This design was run with modified .lib files in place of the original ASAP7 PDK's. Gate delays, capacitances and power were changed (see the excerpt below), so these are not the results of the original ASAP7. The PDK's .lef, .gds and wire RC files are unchanged.

<file path="src/rtl/config_loader.sv">
// Serial configuration loader: clears a tile configuration shift chain, then
// streams host bitstream words into it LSB first, one bit per clock.
module config_loader #(
  parameter int CHAIN_LENGTH = 146,
  parameter int WORD_WIDTH   = 8,
  parameter int TIMEOUT      = 1024
) (
  input  logic                  clock,
  input  logic                  reset,
  input  logic                  start,
  input  logic                  abort,
  input  logic [WORD_WIDTH-1:0] word_in,
  input  logic                  word_valid,
  output logic                  word_ready,
  output logic                  config_out,
  output logic                  config_enable,
  output logic                  config_nreset,
  output logic                  busy,
  output logic                  done,
  output logic                  error
);

  localparam int NUM_WORDS = (CHAIN_LENGTH + WORD_WIDTH - 1) / WORD_WIDTH;
  localparam int BL_W      = $clog2(WORD_WIDTH + 1);
  localparam int WC_W      = $clog2(NUM_WORDS + 1);
  localparam int SC_W      = $clog2(CHAIN_LENGTH + 1);
  localparam int IC_W      = $clog2(TIMEOUT + 1);

  typedef enum logic [1:0] {
    S_IDLE,
    S_CLEAR,
    S_LOAD,
    S_FINISH
  } state_t;

  state_t                state_q,     state_d;
  logic                  clr_cnt_q,   clr_cnt_d;
  logic                  failed_q,    failed_d;
  logic [WORD_WIDTH-1:0] shreg_q,     shreg_d;
  logic [BL_W-1:0]       bits_left_q, bits_left_d;
  logic [WC_W-1:0]       words_q,     words_d;
  logic [SC_W-1:0]       shift_cnt_q, shift_cnt_d;
  logic [IC_W-1:0]       idle_cnt_q,  idle_cnt_d;
  logic                  error_q,     error_d;

  logic pending;
  logic ready_int;
  logic accept;
  logic shift_en;
  logic timeout_hit;

  // Ready on the last bit of a word lets the next word follow with no gap.
  always_comb begin
    pending     = (bits_left_q != '0);
    ready_int   = (state_q == S_LOAD) && (bits_left_q <= BL_W'(1)) &&
                  (words_q < WC_W'(NUM_WORDS)) && !abort;
    accept      = ready_int && word_valid;
    shift_en    = (state_q == S_LOAD) && pending &&
                  (shift_cnt_q < SC_W'(CHAIN_LENGTH));
    timeout_hit = (state_q == S_LOAD) && !pending && !accept &&
                  (idle_cnt_q == IC_W'(TIMEOUT - 1));
  end

  always_ff @(posedge clock) begin
    if (reset) begin
      state_q     <= S_IDLE;
      clr_cnt_q   <= 1'b0;
      failed_q    <= 1'b0;
      shreg_q     <= '0;
      bits_left_q <= '0;
      words_q     <= '0;
      shift_cnt_q <= '0;
      idle_cnt_q  <= '0;
      error_q     <= 1'b0;
    end else begin
      state_q     <= state_d;
      clr_cnt_q   <= clr_cnt_d;
      failed_q    <= failed_d;
      shreg_q     <= shreg_d;
      bits_left_q <= bits_left_d;
      words_q     <= words_d;
      shift_cnt_q <= shift_cnt_d;
      idle_cnt_q  <= idle_cnt_d;
      error_q     <= error_d;
    end
  end

  always_comb begin
    state_d     = state_q;
    clr_cnt_d   = clr_cnt_q;
    failed_d    = failed_q;
    shreg_d     = shreg_q;
    bits_left_d = bits_left_q;
    words_d     = words_q;
    shift_cnt_d = shift_cnt_q;
    idle_cnt_d  = idle_cnt_q;
    error_d     = error_q;
    case (state_q)
      S_IDLE: begin
        if (start) begin
          state_d     = S_CLEAR;
          clr_cnt_d   = 1'b0;
          failed_d    = 1'b0;
          error_d     = 1'b0;
          shreg_d     = '0;
          bits_left_d = '0;
          words_d     = '0;
          shift_cnt_d = '0;
          idle_cnt_d  = '0;
        end
      end
      S_CLEAR: begin
        if (abort) begin
          // Restart the clear so the chain is fully wiped before returning.
          error_d   = 1'b1;
          failed_d  = 1'b1;
          clr_cnt_d = 1'b0;
        end else if (clr_cnt_q) begin
          clr_cnt_d = 1'b0;
          state_d   = failed_q ? S_IDLE : S_LOAD;
        end else begin
          clr_cnt_d = 1'b1;
        end
      end
      S_LOAD: begin
        if (abort || timeout_hit) begin
          state_d     = S_CLEAR;
          clr_cnt_d   = 1'b0;
          failed_d    = 1'b1;
          error_d     = 1'b1;
          shreg_d     = '0;
          bits_left_d = '0;
          words_d     = '0;
          shift_cnt_d = '0;
          idle_cnt_d  = '0;
        end else begin
          if (pending) begin
            shreg_d     = shreg_q >> 1;
            bits_left_d = bits_left_q - BL_W'(1);
          end
          if (shift_en) begin
            shift_cnt_d = shift_cnt_q + SC_W'(1);
          end
          if (accept) begin
            shreg_d     = word_in;
            bits_left_d = BL_W'(WORD_WIDTH);
            words_d     = words_q + WC_W'(1);
            idle_cnt_d  = '0;
          end else if (!pending) begin
            idle_cnt_d = idle_cnt_q + IC_W'(1);
          end
          // Leftover bits of the final word are dropped by leaving LOAD here.
          if (shift_cnt_d == SC_W'(CHAIN_LENGTH)) begin
            state_d = S_FINISH;
          end
        end
      end
      S_FINISH: begin
        state_d = S_IDLE;
      end
      default: begin
        state_d = S_IDLE;
      end
    endcase
  end

  always_comb begin
    word_ready    = ready_int;
    config_enable = shift_en;
    config_out    = shift_en & shreg_q[0];
    config_nreset = (state_q != S_CLEAR);
    busy          = (state_q != S_IDLE);
    done          = (state_q == S_FINISH);
    error         = error_q;
  end

endmodule

</file>
<file path="config.mk">
export PLATFORM = asap7
export DESIGN_NAME = config_loader
export DESIGN_NICKNAME = d
export VERILOG_FILES = /design/src/rtl/config_loader.sv
export SDC_FILE = /design/constraint.sdc
export NUM_CORES = 1
export LEC_CHECK = 0
export BUFFER_PORTS_ARGS = -buffer_cell BUFx2_ASAP7_75t_R
export CORE_MARGIN = 1
export CORE_UTILIZATION = 40
export CORNER = TC
export CTS_CLUSTER_DIAMETER = 10
export CTS_CLUSTER_SIZE = 8
export DETAILED_ROUTE_END_ITERATION = 12
export PLACE_DENSITY = 0.57
export SLEW_MARGIN = 10
export SYNTH_ARGS = -nofsm -noshare
export SYNTH_HDL_FRONTEND = slang
export SYNTH_SLANG_ARGS = --single-unit
export TC_NLDM_LIB_FILES = /design/modified/asap7sc7p5t_AO_RVT_TT_nldm_211120.lib /design/modified/asap7sc7p5t_INVBUF_RVT_TT_nldm_220122.lib /design/modified/asap7sc7p5t_OA_RVT_TT_nldm_211120.lib /design/modified/asap7sc7p5t_SIMPLE_RVT_TT_nldm_211120.lib /design/modified/asap7sc7p5t_SEQ_RVT_TT_nldm_220123.lib
</file>
<file path="constraint.sdc">
# times in ps, capacitances in fF
create_clock -name clock -period 982 [get_ports clock]
set_input_delay 98.2 -clock clock [delete_from_list [all_inputs] [get_ports clock]]
set_output_delay 98.2 -clock clock [all_outputs]
set_load 1 [all_outputs]
</file>
<file path="asap7_excerpts/config.mk">
# From asap7/config.mk (excerpt)
# A value set with ?= is a default, which the design's own settings replace.
export DONT_USE_CELLS          = *x1p*_ASAP7* *xp*_ASAP7*
export DONT_USE_CELLS          += SDF* ICG*
export IO_PLACER_H             ?= M4
export IO_PLACER_V             ?= M5
export PLACE_DENSITY ?= 0.60
export MIN_ROUTING_LAYER       ?= M2
export MIN_CLK_ROUTING_LAYER   ?= M4
export MAX_ROUTING_LAYER       ?= M7
</file>
<file path="asap7_excerpts/tech.lef">
# From asap7/lef/asap7_tech_1x_201209.lef (excerpt)
LAYER M2
  TYPE ROUTING ;
  DIRECTION HORIZONTAL ;
  WIDTH 0.018 ;
  PITCH 0.045 0.036 ;
END M2
LAYER M3
  TYPE ROUTING ;
  DIRECTION VERTICAL ;
  PITCH 0.036 ;
  WIDTH 0.018 ;
END M3
LAYER M4
  TYPE ROUTING ;
  DIRECTION HORIZONTAL ;
  PITCH 0.048 ;
  WIDTH 0.024 ;
END M4
LAYER M5
  TYPE ROUTING ;
  DIRECTION VERTICAL ;
  PITCH 0.048 ;
  WIDTH 0.024 ;
END M5
LAYER M6
  TYPE ROUTING ;
  DIRECTION HORIZONTAL ;
  PITCH 0.064 ;
  WIDTH 0.032 ;
END M6
LAYER M7
  TYPE ROUTING ;
  DIRECTION VERTICAL ;
  PITCH 0.064 ;
  WIDTH 0.032 ;
  TYPE ROUTING ;
  DIRECTION VERTICAL ;
END M7
# From asap7/lef/asap7sc7p5t_28_R_1x_220121a.lef (excerpt)
SITE asap7sc7p5t
  CLASS CORE ;
  SIZE 0.054 BY 0.270 ;
END asap7sc7p5t
</file>
<file path="asap7_excerpts/setRC.tcl">
# From asap7/setRC.tcl (excerpt)
# Resistance in kohm and capacitance in fF, per um of wire. Final timing uses extracted values instead.
set_layer_rc -layer M2 -resistance 4.62311E-02 -capacitance 1.84542E-01
set_layer_rc -layer M3 -resistance 3.63251E-02 -capacitance 1.53955E-01
set_layer_rc -layer M4 -resistance 2.03083E-02 -capacitance 1.89434E-01
set_layer_rc -layer M5 -resistance 1.93005E-02 -capacitance 1.71593E-01
set_layer_rc -layer M6 -resistance 1.18619E-02 -capacitance 1.76146E-01
set_layer_rc -layer M7 -resistance 1.25311E-02 -capacitance 1.47030E-01
set_wire_rc -signal -resistance 3.23151E-02 -capacitance 1.73323E-01
set_wire_rc -clock -resistance 5.13971E-02 -capacitance 1.44549E-01
</file>
<file path="asap7_excerpts/modified/cells.lib">
/* modified .lib (not the original values) */
/* An excerpt, not the whole library; the values are the modified ones that the flow read. It holds,
   for a selection of cell families, the type with the most instances after synthesis (run 1). It
   also covers part of the worst setup path after layout (run 1). Some of that path's arcs have
   their delay table, with only the index points near the path's slews and loads. The other tables
   are samples, cut to their first index points. All files have the units and conditions of the
   first. Other cells, attributes and tables are omitted. */
/* /design/modified/asap7sc7p5t_AO_RVT_TT_nldm_211120.lib (modified) */
library (asap7sc7p5t_AO_RVT_TT_nldm_211120) {
  delay_model : table_lookup;
  capacitive_load_unit (1,ff);
  leakage_power_unit : "1pW";
  time_unit : "1ps";
  voltage_unit : "1V";
  nom_voltage : 0.7;
  lu_table_template (delay_template_7x7_x1) {
    variable_1 : input_net_transition;
    variable_2 : total_output_net_capacitance;
  }
  cell (AO21x1_ASAP7_75t_R) {
    area : 0.08748;
    leakage_power () {
      value : 117.693;
    }
    pin (Y) {
      direction : output;
      function : "(A1 * A2) + (B)";
      timing () {
        related_pin : "A1";
        timing_sense : positive_unate;
        timing_type : combinational;
        cell_rise (delay_template_7x7_x1) {
          index_1 ("5, 10");
          index_2 ("0.72, 1.44");
          values ( \
            "18.1748, 21.742", \
            "19.3824, 22.9479" \
          );
        }
      }
    }
    pin (A1) {
      direction : input;
      capacitance : 0.561585;
    }
    pin (A2) {
      direction : input;
      capacitance : 0.57572;
    }
    pin (B) {
      direction : input;
      capacitance : 0.576444;
    }
  }
}
/* /design/modified/asap7sc7p5t_INVBUF_RVT_TT_nldm_220122.lib (modified) */
library (asap7sc7p5t_INVBUF_RVT_TT_nldm_211120) {
  lu_table_template (delay_template_7x7_x1) {
    variable_1 : input_net_transition;
    variable_2 : total_output_net_capacitance;
  }
  cell (BUFx2_ASAP7_75t_R) {
    area : 0.0729;
    leakage_power () {
      value : 151.433;
    }
    pin (Y) {
      direction : output;
      function : "A";
      timing () {
        related_pin : "A";
        timing_sense : positive_unate;
        timing_type : combinational;
        cell_fall (delay_template_7x7_x1) {
          index_1 ("5, 10, 20");
          index_2 ("1.44, 2.88");
          values ( \
            "23.4556, 27.3275", \
            "25.596, 29.4954", \
            "30.2696, 34.0603" \
          );
        }
      }
    }
    pin (A) {
      direction : input;
      capacitance : 0.55565;
    }
  }
  cell (INVx1_ASAP7_75t_R) {
    area : 0.04374;
    leakage_power () {
      value : 74.1803;
    }
    pin (Y) {
      direction : output;
      function : "!A";
      timing () {
        related_pin : "A";
        timing_sense : negative_unate;
        timing_type : combinational;
        cell_fall (delay_template_7x7_x1) {
          index_1 ("20, 40, 80");
          index_2 ("0.72, 1.44");
          values ( \
            "10.1061, 13.3743", \
            "13.269, 17.8226", \
            "17.3575, 23.7179" \
          );
        }
      }
    }
    pin (A) {
      direction : input;
      capacitance : 0.737714;
    }
  }
}
/* /design/modified/asap7sc7p5t_OA_RVT_TT_nldm_211120.lib (modified) */
library (asap7sc7p5t_OA_RVT_TT_nldm_211120) {
  lu_table_template (delay_template_7x7_x1) {
    variable_1 : input_net_transition;
    variable_2 : total_output_net_capacitance;
  }
  power_lut_template (power_template_7x7_x1) {
    variable_1 : input_transition_time;
    variable_2 : total_output_net_capacitance;
  }
  cell (OA211x2_ASAP7_75t_R) {
    area : 0.11664;
    leakage_power () {
      value : 209.149;
    }
    pin (Y) {
      direction : output;
      function : "(A1 * B * C) + (A2 * B * C)";
      timing () {
        related_pin : "A1";
        timing_sense : positive_unate;
        timing_type : combinational;
        cell_rise (delay_template_7x7_x1) {
          index_1 ("5, 10");
          index_2 ("1.44, 2.88, 5.76");
          values ( \
            "26.8307, 31.1006, 38.2298", \
            "28.2677, 32.5431, 39.6638" \
          );
        }
      }
      internal_power () {
        related_pin : "C";
        when : "(!A1 * A2 * B)";
        rise_power (power_template_7x7_x1) {
          index_1 ("5, 10, 20");
          index_2 ("1.44, 2.88, 5.76");
          values ( \
            "0.100348, 0.103644, 0.107856", \
            "0.099297, 0.102667, 0.107168", \
            "0.0985485, 0.10166, 0.10589" \
          );
        }
      }
    }
    pin (A1) {
      direction : input;
      capacitance : 0.63452;
    }
    pin (A2) {
      direction : input;
      capacitance : 0.67198;
    }
    pin (B) {
      direction : input;
      capacitance : 0.511956;
    }
    pin (C) {
      direction : input;
      capacitance : 0.52579;
    }
  }
}
/* /design/modified/asap7sc7p5t_SIMPLE_RVT_TT_nldm_211120.lib (modified) */
library (asap7sc7p5t_SIMPLE_RVT_TT_nldm_211120) {
  lu_table_template (delay_template_7x7_x1) {
    variable_1 : input_net_transition;
    variable_2 : total_output_net_capacitance;
  }
  power_lut_template (power_template_7x7_x1) {
    variable_1 : input_transition_time;
    variable_2 : total_output_net_capacitance;
  }
  cell (AND3x1_ASAP7_75t_R) {
    area : 0.08748;
    leakage_power () {
      value : 70.532;
    }
    pin (Y) {
      direction : output;
      function : "(A * B * C)";
    }
    pin (A) {
      direction : input;
      capacitance : 0.754886;
    }
    pin (B) {
      direction : input;
      capacitance : 0.707859;
    }
    pin (C) {
      direction : input;
      capacitance : 0.706931;
    }
  }
  cell (AND4x1_ASAP7_75t_R) {
    area : 0.10206;
    pin (Y) {
      direction : output;
      function : "(A * B * C * D)";
      timing () {
        related_pin : "B";
        timing_sense : positive_unate;
        timing_type : combinational;
        cell_rise (delay_template_7x7_x1) {
          index_1 ("20, 40, 80");
          index_2 ("2.88, 5.76, 11.52");
          values ( \
            "48.2935, 62.2917, 88.6776", \
            "53.2234, 67.3171, 93.7251", \
            "61.0587, 75.3799, 102.053" \
          );
        }
      }
    }
    pin (A) {
      direction : input;
      capacitance : 0.761114;
    }
    pin (B) {
      direction : input;
      capacitance : 0.707227;
    }
    pin (C) {
      direction : input;
      capacitance : 0.703109;
    }
    pin (D) {
      direction : input;
      capacitance : 0.726757;
    }
  }
  cell (NAND2x1_ASAP7_75t_R) {
    area : 0.08748;
    leakage_power () {
      value : 136.853;
    }
    pin (Y) {
      direction : output;
      function : "(!A) + (!B)";
      timing () {
        related_pin : "A";
        timing_sense : negative_unate;
        timing_type : combinational;
        cell_rise (delay_template_7x7_x1) {
          index_1 ("5, 10, 20");
          index_2 ("0.72, 1.44");
          values ( \
            "7.78283, 10.006", \
            "9.06937, 11.3655", \
            "11.813, 14.0659" \
          );
        }
      }
    }
    pin (A) {
      direction : input;
      capacitance : 1.32685;
    }
    pin (B) {
      direction : input;
      capacitance : 1.32704;
    }
  }
  cell (NOR2x1_ASAP7_75t_R) {
    area : 0.08748;
    leakage_power () {
      value : 76.3184;
    }
    pin (Y) {
      direction : output;
      function : "(!A * !B)";
      timing () {
        related_pin : "A";
        timing_sense : negative_unate;
        timing_type : combinational;
        cell_rise (delay_template_7x7_x1) {
          index_1 ("5, 10, 20");
          index_2 ("0.72, 1.44, 2.88");
          values ( \
            "8.64141, 11.2537, 16.3999", \
            "10.0414, 12.6743, 17.8473", \
            "12.2642, 15.1939, 20.3946" \
          );
        }
      }
    }
    pin (A) {
      direction : input;
      capacitance : 1.09148;
    }
    pin (B) {
      direction : input;
      capacitance : 1.10873;
    }
  }
  cell (OR2x2_ASAP7_75t_R) {
    area : 0.08748;
    pin (Y) {
      direction : output;
      function : "(A) + (B)";
      timing () {
        related_pin : "B";
        timing_sense : positive_unate;
        timing_type : combinational;
        cell_rise (delay_template_7x7_x1) {
          index_1 ("20, 40, 80, 160");
          index_2 ("5.76, 11.52, 23.04");
          values ( \
            "30.4186, 41.143, 62.8022", \
            "35.7847, 46.6672, 68.152", \
            "43.1366, 54.0561, 75.5621", \
            "53.2483, 64.1872, 85.7366" \
          );
        }
      }
    }
    pin (A) {
      direction : input;
      capacitance : 0.755008;
    }
    pin (B) {
      direction : input;
      capacitance : 0.775938;
    }
  }
  cell (OR3x1_ASAP7_75t_R) {
    area : 0.08748;
    leakage_power () {
      value : 113.604;
    }
    pin (Y) {
      direction : output;
      function : "(A) + (B) + (C)";
      timing () {
        related_pin : "C";
        timing_sense : positive_unate;
        timing_type : combinational;
        cell_rise (delay_template_7x7_x1) {
          index_1 ("40, 80");
          index_2 ("5.76, 11.52");
          values ( \
            "41.5708, 63.0025", \
            "47.3564, 68.7685" \
          );
        }
      }
      internal_power () {
        related_pin : "C";
        rise_power (power_template_7x7_x1) {
          index_1 ("5, 10");
          index_2 ("0.72, 1.44");
          values ( \
            "0.061823, 0.0644096", \
            "0.0595436, 0.0620821" \
          );
        }
      }
    }
    pin (A) {
      direction : input;
      capacitance : 0.881348;
    }
    pin (B) {
      direction : input;
      capacitance : 0.824062;
    }
    pin (C) {
      direction : input;
      capacitance : 0.824489;
    }
  }
  cell (XNOR2x2_ASAP7_75t_R) {
    area : 0.16038;
    leakage_power () {
      value : 229.441;
    }
    pin (Y) {
      direction : output;
      function : "(A * B) + (!A * !B)";
      timing () {
        related_pin : "A";
        timing_sense : positive_unate;
        timing_type : combinational;
        when : "B";
        cell_rise (delay_template_7x7_x1) {
          index_1 ("5, 10");
          index_2 ("1.44, 2.88");
          values ( \
            "24.802, 28.9877", \
            "26.1096, 30.2948" \
          );
        }
      }
    }
    pin (A) {
      direction : input;
      capacitance : 1.13801;
    }
    pin (B) {
      direction : input;
      capacitance : 1.10021;
    }
  }
}
/* /design/modified/asap7sc7p5t_SEQ_RVT_TT_nldm_220123.lib (modified) */
library (asap7sc7p5t_SEQ_RVT_TT_nldm_220123) {
  lu_table_template (delay_template_7x7) {
    variable_1 : input_net_transition;
    variable_2 : total_output_net_capacitance;
  }
  power_lut_template (passive_power_template_7x1) {
    variable_1 : input_transition_time;
  }
  cell (DFFHQNx1_ASAP7_75t_R) {
    area : 0.2916;
    leakage_power () {
      value : 234.332;
    }
    pin (QN) {
      direction : output;
      function : "IQN";
      timing () {
        related_pin : "CLK";
        timing_sense : non_unate;
        timing_type : rising_edge;
        cell_rise (delay_template_7x7) {
          index_1 ("40, 80");
          index_2 ("5.76, 11.52, 23.04");
          values ( \
            "60.8805, 78.1436, 111.458", \
            "66.3097, 83.5689, 116.885" \
          );
        }
      }
    }
    pin (CLK) {
      direction : input;
      capacitance : 0.507968;
      internal_power () {
        when : "(!D * !QN)";
        fall_power (passive_power_template_7x1) {
          index_1 ("5, 10, 20");
          values ( \
            "0.309872, 0.308019, 0.304833" \
          );
        }
      }
    }
    pin (D) {
      direction : input;
      capacitance : 0.59794;
    }
    ff (IQN,IQNN) {
      clocked_on : "CLK";
      next_state : "!D";
    }
  }
}
</file>
The following results are with the modified .lib, not the original.
The excerpt's cells in the synthesized netlist (run 1)
{ "synth_cell_usage": {"columns": ["lib_cell", "count", "total_area_um2"], "rows": [
  ["DFFHQNx1", 40, 11.664],
  ["INVx1", 40, 1.750],
  ["OA211x2", 25, 2.916],
  ["OR3x1", 24, 2.100],
  ["NAND2x1", 23, 2.012],
  ["AO21x1", 21, 1.837],
  ["BUFx2", 15, 1.094],
  ["AND3x1", 12, 1.050],
  ["OR2x2", 9, 0.787],
  ["NOR2x1", 8, 0.700],
  ["XNOR2x2", 5, 0.802],
  ["AND4x1", 2, 0.204],
  ["other types (21)", 68, 8.121],
  ["all cells", 292, 35.036]
]} }

Worst setup path after layout (run 1), arc by arc
With extracted wires. A load is pins plus wire; the timer also models wire resistance, so a delay can differ from the table's value at that load.
{ "layout_launch": {"path_type": "register to output", "launch_clock_arrival_ps": 69.5} }
{ "layout_path_arcs": {"columns": ["lib_cell", "arc", "edges", "input_wire_delay_ps", "input_transition_ps", "fanout", "load_cap_fF", "arc_delay_ps"], "rows": [
  ["DFFHQNx1", "CLK -> QN", "rise -> rise", 0.0, 46.4, 6, 7.57, 66.9],
  ["AND4x1", "B -> Y", "rise -> rise", 0.7, 57.5, 3, 3.28, 58.4],
  ["OR3x1", "C -> Y", "rise -> rise", 0.4, 43.1, 6, 6.02, 42.6],
  ["OR2x2", "B -> Y", "rise -> rise", 0.7, 54.9, 8, 8.16, 42.8],
  ["INVx1", "A -> Y", "rise -> fall", 0.7, 39.6, 2, 1.26, 16.5],
  ["BUFx2", "A -> Y", "fall -> fall", 0.1, 18.1, 1, 1.15, 28.6]
]} }
{ "layout_capture": {"arrival_time_ps": 327.9, "required_ps": 883.8, "path_slack_ps": 555.9} }

The following results are with the modified .lib, not the original.
==> run metrics, run 1 <==
fraction of layout cells with a size suffix above 1 27.27%; switching portion of total power 49.37%; Clock Path Buffers 2; first-pass GRT wire length 1051 µm; utilization after layout 43.67%; Post-CTS Setup Bufs 0; crit end category output pin; sequential power share 37.4%; number of synthesized register bits 40; post-synthesis simple-gate area fraction 26.47%; Crit Path Category flop to output pin; gpl congestion around 0.50; Max-Cap Viols 0; M3 WL 299 µm; Mapped Cells 292; CP Data Required Time 884 ps; Layout area overhead 6.283%; CTS root buf BUFx2; cell-internal power a little over 0.00005 W; die height 11.36 µm; outcome completed; core footprint 85.26 µm²; post-CTS sizing 0; Net Count, Synth 305; DR WL M4 36 µm; most used flip-flop cell after synthesis DFFHQNx1; critical path startpoint category flop; CTS Buf Count 5; hpwl dp around 430 µm; power share of the combinational group 40.4%; worst path arrival time approximately 330 ps; cts hold-fix bufs 0; # DRC 0; Antenna Cells 0; Compound-Gate Fraction of Synth Area 27.67%; DRT antenna net count 0; DR WL/cell 1.690 µm; fin crit period 426.1 ps; Adder-Cell Fraction of Synth Area 0%; clock power share 22.2%; clock sink total 40; Core Rows 34; Pre-Repair DR Iteration Count 3; via count of the first global-routing pass 2413; non-filler cells, final about 370; final worst-path cycle share approximately 43%; Starting Density 41.09%; RSZ-0062 raised after global routing false; Least-Margin Pin Slew 249.3 ps; total power 0.0001008 W; wl on M2 roughly 260 µm; critical path startpoint bits_left_q[1]; Final setup viols 0; top cell type's share of synthesized area 33.29%; # nets final between 300 and 400; XOR/XNOR share of the synthesized area 2.289%; f_max 2347 MHz; asr flop ratio synth 0%; final hold vios 0; post-route cell area 37.24 µm²; CTS tree done; placed cells 357; Die X 11.36 µm; Clk Latency, worst-skew pair 73 ps; Hold Crit Class flop to flop; syn_area_per_cell 0.1200 µm²; # H-tree levels 2; Routed WL about 620 µm; vias 2526; largest net degree at the start of global routing 36; Synthesis Warnings 1; GRT overflow 0; Synth top cells by count DFFHQNx1 (40), INVx1 (40), OA211x2 (25); Slew Viols, Final 0; Post-Syn Area ~35 µm²; Cell variety after synth 33; switching power 0.00004975 W; r2r startpoint state_q[0]; P_leak 34.86 nW; Initial DRC Count 98; Worst slew margin 22.09%; GRT Total Usage 6.272%; reg2reg path depth 5; clock transition at the registers of the reported paths approximately 51 ps; maximum VDD drop 0.7578 mV; largest family of logic cells by synthesized area compound AO/OA/AOI/OAI gates; pwr dens 2706 nW/µm²; routed vias/inst 6.921; I/O Pins 20; FF-to-FF setup slack 602 ps; Worst setup endpoint config_enable; top cells by area, synth DFFHQNx1 (33%), OA211x2 (8.3%), OR3x1 (6.0%), NAND2x1 (5.7%), AO21x1 (5.2%); clock skew just over 8 ps; # port buffers 19; largest area contributor in the netlist DFFHQNx1; Setup TNS Final 0 ps; sequential area share after synthesis between 30 and 40%; Worst Path Max Fanout 8; Die Footprint 129.0 µm²; area post-placement 36.61 µm²; worst reg2reg endpoint shreg_q[7]
==> worst min path at each step <==
stage                         start   endpoint  slack, ps  cells after the start
after floorplan           clr_cnt_q  clr_cnt_q         60                      2
after global placement    clr_cnt_q  clr_cnt_q         63                      2
after detailed placement  clr_cnt_q  clr_cnt_q         63                      2
after CTS                 clr_cnt_q  clr_cnt_q         63                      2
after global routing          abort  clr_cnt_q         64                      3
final                     clr_cnt_q  clr_cnt_q         63                      2
==> final cells by class <==
cell class              instances  area, µm²
clock buffers                   8     0.6269
fillers                       435      48.03
inverters                      41      1.808
multi-input cells             189      19.77
flip-flops and latches         40      11.66
well taps                      68      1.983
repair buffers                 19      1.385
==> power groups by stage <==
stage / Combinational [W] / Clock [W] / Sequential, W
after floorplan: 0.0000415 / 0 / 0.0000348
after global placement: 0.0000405 / 0 / 0.0000390
after detailed placement: 0.0000406 / 0 / 0.0000390
after CTS: 0.0000408 / 0.0000231 / 0.0000377
after global routing: 0.0000432 / 0.0000241 / 0.0000381
final: 0.0000407 / 0.0000223 / 0.0000377
==> critical path: stages (launching register included) <==
cell and delay [ps]:
DFFHQNx1 67, AND4x1 58, OR3x1 43, OR2x2 43, INVx1 17, BUFx2 29
==> metrics by stage <==
step                      hold slack, ps  setup slack [ps]
final                              63.39             555.9
after CTS                          62.92             553.2
after global routing               63.77             540.6
after floorplan                    59.88             648.1
after global placement             63.09             572.9
after detailed placement           62.91             571.5
==> routing by layer <==
| layer | share of wire (%) | global-route usage (%) |
|---|---|---|
| M5 | 2.8 | 2.053 |
| M3 | 48 | 12.57 |
| M6 | 0 | 0 |
| M4 | 5.8 | 1.884 |
| M7 | 0 | 0 |
| M2 | 43 | 13.99 |
==> sequential cells by signal, indices dropped and copies added (netlist names) <==
signal / cells
idle_cnt_q: 11
shift_cnt_q: 8
shreg_q: 8
words_q: 5
bits_left_q: 4
state_q: 2
clr_cnt_q: 1
error: 1
==> layout by cell type, fill, tap and decap left out, drive strengths merged <==
master and n:
AND2 6, AND3 12, AND4 2, AND5 2, AO21 21, AO22 1, AO221 1, AO31 1
AO32 13, AOI21 3, AOI211 5, AOI22 1, BUF 27, DFFHQN 40, INV 41, NAND2 23
NAND3 1, NOR2 8, NOR3 2, OA21 5, OA211 25, OA31 1, OAI21 7, OR2 9
OR3 25, OR4 6, OR5 4, XNOR2 5
==> cell families after synthesis <==
group,after synthesis
xor gates and xnor gates,5
DFF,40
buffers and inverters,63
and+or+nand+nor,100
AOI/OAI and AO/OA,84
No activity file was read; power rests on OpenSTA's default activity.
==> run 2, diff against run 1 <==
Settings changed: PLACE_DENSITY 0.57 to 0.59.
Clock period 982 ps to 380 ps, I/O delays scaled along.
The following results are with the modified .lib, not the original.
==> run 2 against run 1 <==
Sequential power grew to 2.5 times the previous value. Wire length shrank 1.6%. Power grew to 2.6 times the previous value. Global-route usage shrank 0.097 points. Sequential share of layout area shrank 0.59 points. Clock power grew to 2.7 times the previous value. First-iteration DRC count shrank 36%. Via count shrank 1.7%. Combinational power grew to 2.8 times the previous value. Core utilization grew 0.89 points.
==> run metrics, run 2 (same netlist as run 1, synthesis figures left out) <==
outcome completed; Clk Latency, worst-skew pair 72 ps; pre-CTS WS 33.27 ps; final hold vios 0; post-route cell area 38.00 µm²; Final setup viols 0; # H-tree levels 2; area post-placement 37.31 µm²; GRT overflow 0; most common cell after layout, fill and taps aside INVx1; I/O Pins 20; pwr dens 7014 nW/µm²; maximum VDD drop between 2 and 2.5 mV; Final WS setup 15.10 ps; worst reg2reg endpoint shreg_q[4]; power share of the combinational group between 40% and 50%; f_max between 2000 and 3000 MHz; core footprint 85.26 µm²; CTS Buf Count 5; largest net degree at the start of global routing 23; FF-to-FF setup slack 28 ps; reg2reg path depth 6; CTS tree done; Hold Crit Class primary input to flop; worst path arrival time 327 ps; CP Data Required Time around 340 ps; Worst Path Max Fanout 8; Max-Cap Viols 0; first-pass GRT wire length 1045 µm; crit end category output pin; Worst slew margin 49.61%; Least-Margin Pin Slew 161.2 ps; Pre-Repair DR Iteration Count 3; non-filler cells, final ~370; DR WL/cell 1.627 µm; Post-CTS Setup Bufs 0; crit-path cells AND4x1 > OR3x1 > OR2x2 > INVx1 > BUFx2; gpl congestion between 0.4 and 0.5; sequential power share a little over a third; Critical-path top delay cell DFFHQNx1; critical path startpoint bits_left_q[3]; # nets final 317; GRT Total Usage 6.175%; Antenna Cells 0; Setup TNS Final 0 ps; P_leak ~36 nW; Slew Viols, Final 0; Die X about 11 µm; # port buffers 19; vias 2484; top flop regs idle_cnt_q x11, shift_cnt_q x8, shreg_q x8; Die Footprint between 100 and 150 µm²; final worst-path cycle share 96.03%; clock skew ~6.3 ps; switching portion of total power 49.30%; Worst Hold Launch abort; cell-internal power about 0.00014 W; Hold WS 6.716 ps; clock sink total 40; critical path startpoint category flop; DRT antenna net count 0; Crit Path Category flop to output pin; cts hold-fix bufs 0; fraction of layout cells with a size suffix above 1 29.51%; fin crit period 364.9 ps; placed cells 365; Fillers approximately 460; via count of the first global-routing pass 2343; commonest cells after routing, fill and taps aside INVx1 (40), DFFHQNx1 (39), OA211x2 (25), OR3x1 (24), BUFx2 (24); hpwl dp 427.6 µm; Top reg by flops idle_cnt_q; CP peak stage delay about 65 ps; RSZ-0062 raised after global routing false; routed vias/inst 6.660; CTS root buf BUFx2; WHS Endpoint clr_cnt_q; Core Rows 34; # DRC 0; switching power 0.0001314 W; Starting Density around 41%; Clock Path Buffers 2; Layout area overhead 8.447%; cell count of the worst hold path 3; clock transition at the registers of the reported paths 50 ps; Routed WL approximately 600 µm; max FFs per register 11; r2r startpoint idle_cnt_q[3]; Initial DRC Count 63; clock power share approximately 23%; die height 11.36 µm
[run 2: cell count changes in the layout (fill, tap and decap cells not counted), sizes merged]
cell	change
INV	+1
BUF	+7
[run 2: how the worst max path moves through the flow]
stage,end,depth (start not counted)
finish,config_enable,5
global route,config_enable,5
CTS,config_enable,5
detailed placement,shreg_q[6],6
global placement,shreg_q[3],6
floorplan,words_q[4],7
[run 2: power groups by stage]
stage | Clock [W] | Sequential (W) | Combinational [W]
after floorplan | 0 | 0.0000898 | 0.000107
after global placement | 0 | 0.0000981 | 0.000111
after detailed placement | 0 | 0.0000978 | 0.000112
after CTS | 0.0000618 | 0.0000948 | 0.000112
after global routing | 0.0000651 | 0.0000958 | 0.000119
final | 0.0000600 | 0.0000948 | 0.000112
[run 2: layout make-up]
type | instances | area [µm²] | share of cell area (%)
tap | 68 | 1.983 | 5.219
clock buffer | 7 | 0.5978 | 1.573
sequential | 40 | 11.68 | 30.74
multi-input combinational | 189 | 19.77 | 52.03
timing repair buffer | 27 | 2.085 | 5.487
inverter | 41 | 1.808 | 4.758
clock inverter | 1 | 0.07290 | 0.1919
[run 2: what timing repair did]
| action | 4_1_cts | 5_1_grt |
|---|---|---|
| endpoints found under the setup margin | 0 | 1 |
| resized for setup | 0 | 1 |
| hold endpoints to repair | 0 | 0 |
[run 2: worst max-delay path, delay by kind of cell (launching register included)]
family | cells | cell delay, ps
buf+inv | 2 | 45
flops | 1 | 65
simple gates | 3 | 142
[run 2: stage by stage]
step	utilization (%)	total power (W)
2_1_floorplan	-	0.0001970
3_3_place_gp	43.76	0.0002095
3_5_place_dp	43.76	0.0002095
4_1_cts	44.55	0.0002687
5_1_grt	44.56	0.0002797
6_report	44.56	0.0002665
[run 2: metal layers]
layer	vias up	routed length, µm	GRT usage [%]
M7	-	0	0
M6	0	0	0
M5	0	12	1.656
M4	14	37	1.852
M3	74	282	11.37
M2	1340	275	15.28
M1	1056	-	-
==> run 3, diff against run 2 <==
Settings changed: PLACE_DENSITY 0.59 to 0.57.
Clock period 380 ps to 390 ps, I/O delays scaled along.
The following results are with the modified .lib, not the original.
==> run 3 against run 2 <==
Count of clock-buffer cells in the layout stayed put. Clock power is 3% lower. Final area is 0.35% lower. Highest routed layer unchanged.
==> run metrics, run 3 (same netlist as run 1, synthesis figures left out) <==
# H-tree levels 2; Slew Viols, Final 0; fin crit period ~370 ps; max FFs per register 11; DR WL/cell 1.655 µm; clock transition at the registers of the reported paths 51 ps; Max-Cap Viols 0; # DRC 0; Clk Latency, worst-skew pair 72 ps; Critical-path top delay cell DFFHQNx1; # port buffers 19; # nets final approximately 320; clock sink total 40; clock skew 7.144 ps; Post-CTS Setup Bufs 0; Die Footprint 129.0 µm²; Starting Density 41.09%; CP peak stage delay just under 70 ps; final hold vios 0; hpwl dp 435.9 µm; final worst-path cycle share 95.86%; GRT overflow 0; post-CTS sizing 0; via count of the first global-routing pass 2330; critical path startpoint category flop; Fillers approximately 460; core footprint 85.26 µm²; area post-placement roughly 37 µm²; Layout area overhead 8.073%; Antenna Cells 0; first-pass GRT wire length ~1000 µm; cts hold-fix bufs 0; Hold Crit Class primary input to flop; worst path bufs/invs 2; fraction of layout cells with a size suffix above 1 28.71%; CTS tree done; Final setup viols 0; Worst slew margin 47.32%; CTS root buf BUFx2; maximum VDD drop 1.697 mV; CTS Buf Count 5; Worst Path Max Fanout 8; Largest delay share family, worst path simple AND/OR/NAND/NOR gates; crit end category output pin; Setup TNS Final 0 ps; DRT antenna net count 0; Routed WL 614 µm; pwr dens 6884 nW/µm²; die height around 11 µm; Crit Path Category flop to output pin; crit-path cells AND4x1 > OR3x1 > OR2x2 > INVx1 > BUFx2; Core Rows 34; commonest cells after routing, fill and taps aside INVx1 (40), DFFHQNx1 (40), OA211x2 (25), OR3x1 (24), BUFx2 (24); largest net degree at the start of global routing 26; RSZ-0062 raised after global routing false; Top reg by flops idle_cnt_q; CP Data Required Time 351 ps; Clock Path Buffers 2; gpl congestion about 0.52; post-route cell area 37.86 µm²; P_leak 35.96 nW; routed vias/inst approximately 7; Initial DRC Count 53; Pre-Repair DR Iteration Count 3; top flop regs idle_cnt_q x11, shift_cnt_q x8, shreg_q x8; worst path arrival time 335 ps; Least-Margin Pin Slew 168.6 ps; vias 2530; GRT Total Usage a little over 6%; I/O Pins 20; outcome completed; Die X 11.36 µm; f_max approximately 2700 MHz
run 3: through the flow:
step                std cells  utilization (%)   power, W  setup slack (ps)  hold WS [ps]
floorplan                 292                -  0.0001920             56.44         54.18
global placement          363            43.62  0.0002052             35.68         62.87
detailed placement        363            43.62  0.0002053             32.86         62.83
CTS                       371            44.41  0.0002628             16.12         5.888
global route              371            44.41  0.0002732             3.546         4.932
finish                    371            44.41  0.0002606             16.16         7.711
run 3: worst reg2reg max path, stage delays in order (launching register included):
cell and delay, ps:
DFFHQNx1 55, OR3x2 48, OR4x1 50, OR5x1 64
OA21x2 57, OA211x2 55, OA211x2 34
run 3: layout make-up:
cell class                      instances  area, µm²  area share, %
Clock inverter                          1    0.07290         0.1925
Multi-Input combinational cell        189      19.77          52.21
Timing Repair Buffer                   25      1.968          5.198
Tap cell                               68      1.983          5.237
Inverter                               41      1.808          4.775
Sequential cell                        40      11.66          30.80
Clock buffer                            7     0.5978          1.579
run 3: power breakdown:
part | switching [W] | internal, W
clock network | 0.0000431 | 0.0000154
registers | 0.0000156 | 0.0000761
logic | 0.0000699 | 0.0000405
run 3: path summary, 6_finish.rpt:
kind	end	startpoint	cells past startpoint	slack (ps)
worst min register to register	clr_cnt_q	clr_cnt_q	2	62
worst max register to register	shreg_q[5]	idle_cnt_q[0]	6	28
worst max-delay path	config_enable	bits_left_q[1]	5	16
worst min-delay path	clr_cnt_q	abort	3	8
run 3: layer usage:
layer	track usage [%]	share of wire, %	wire [µm]
M7	0	0	0
M2	13.73	42	259
M6	0	0	0
M4	1.821	6.4	39
M5	1.954	2.6	16
M3	12.10	49	298
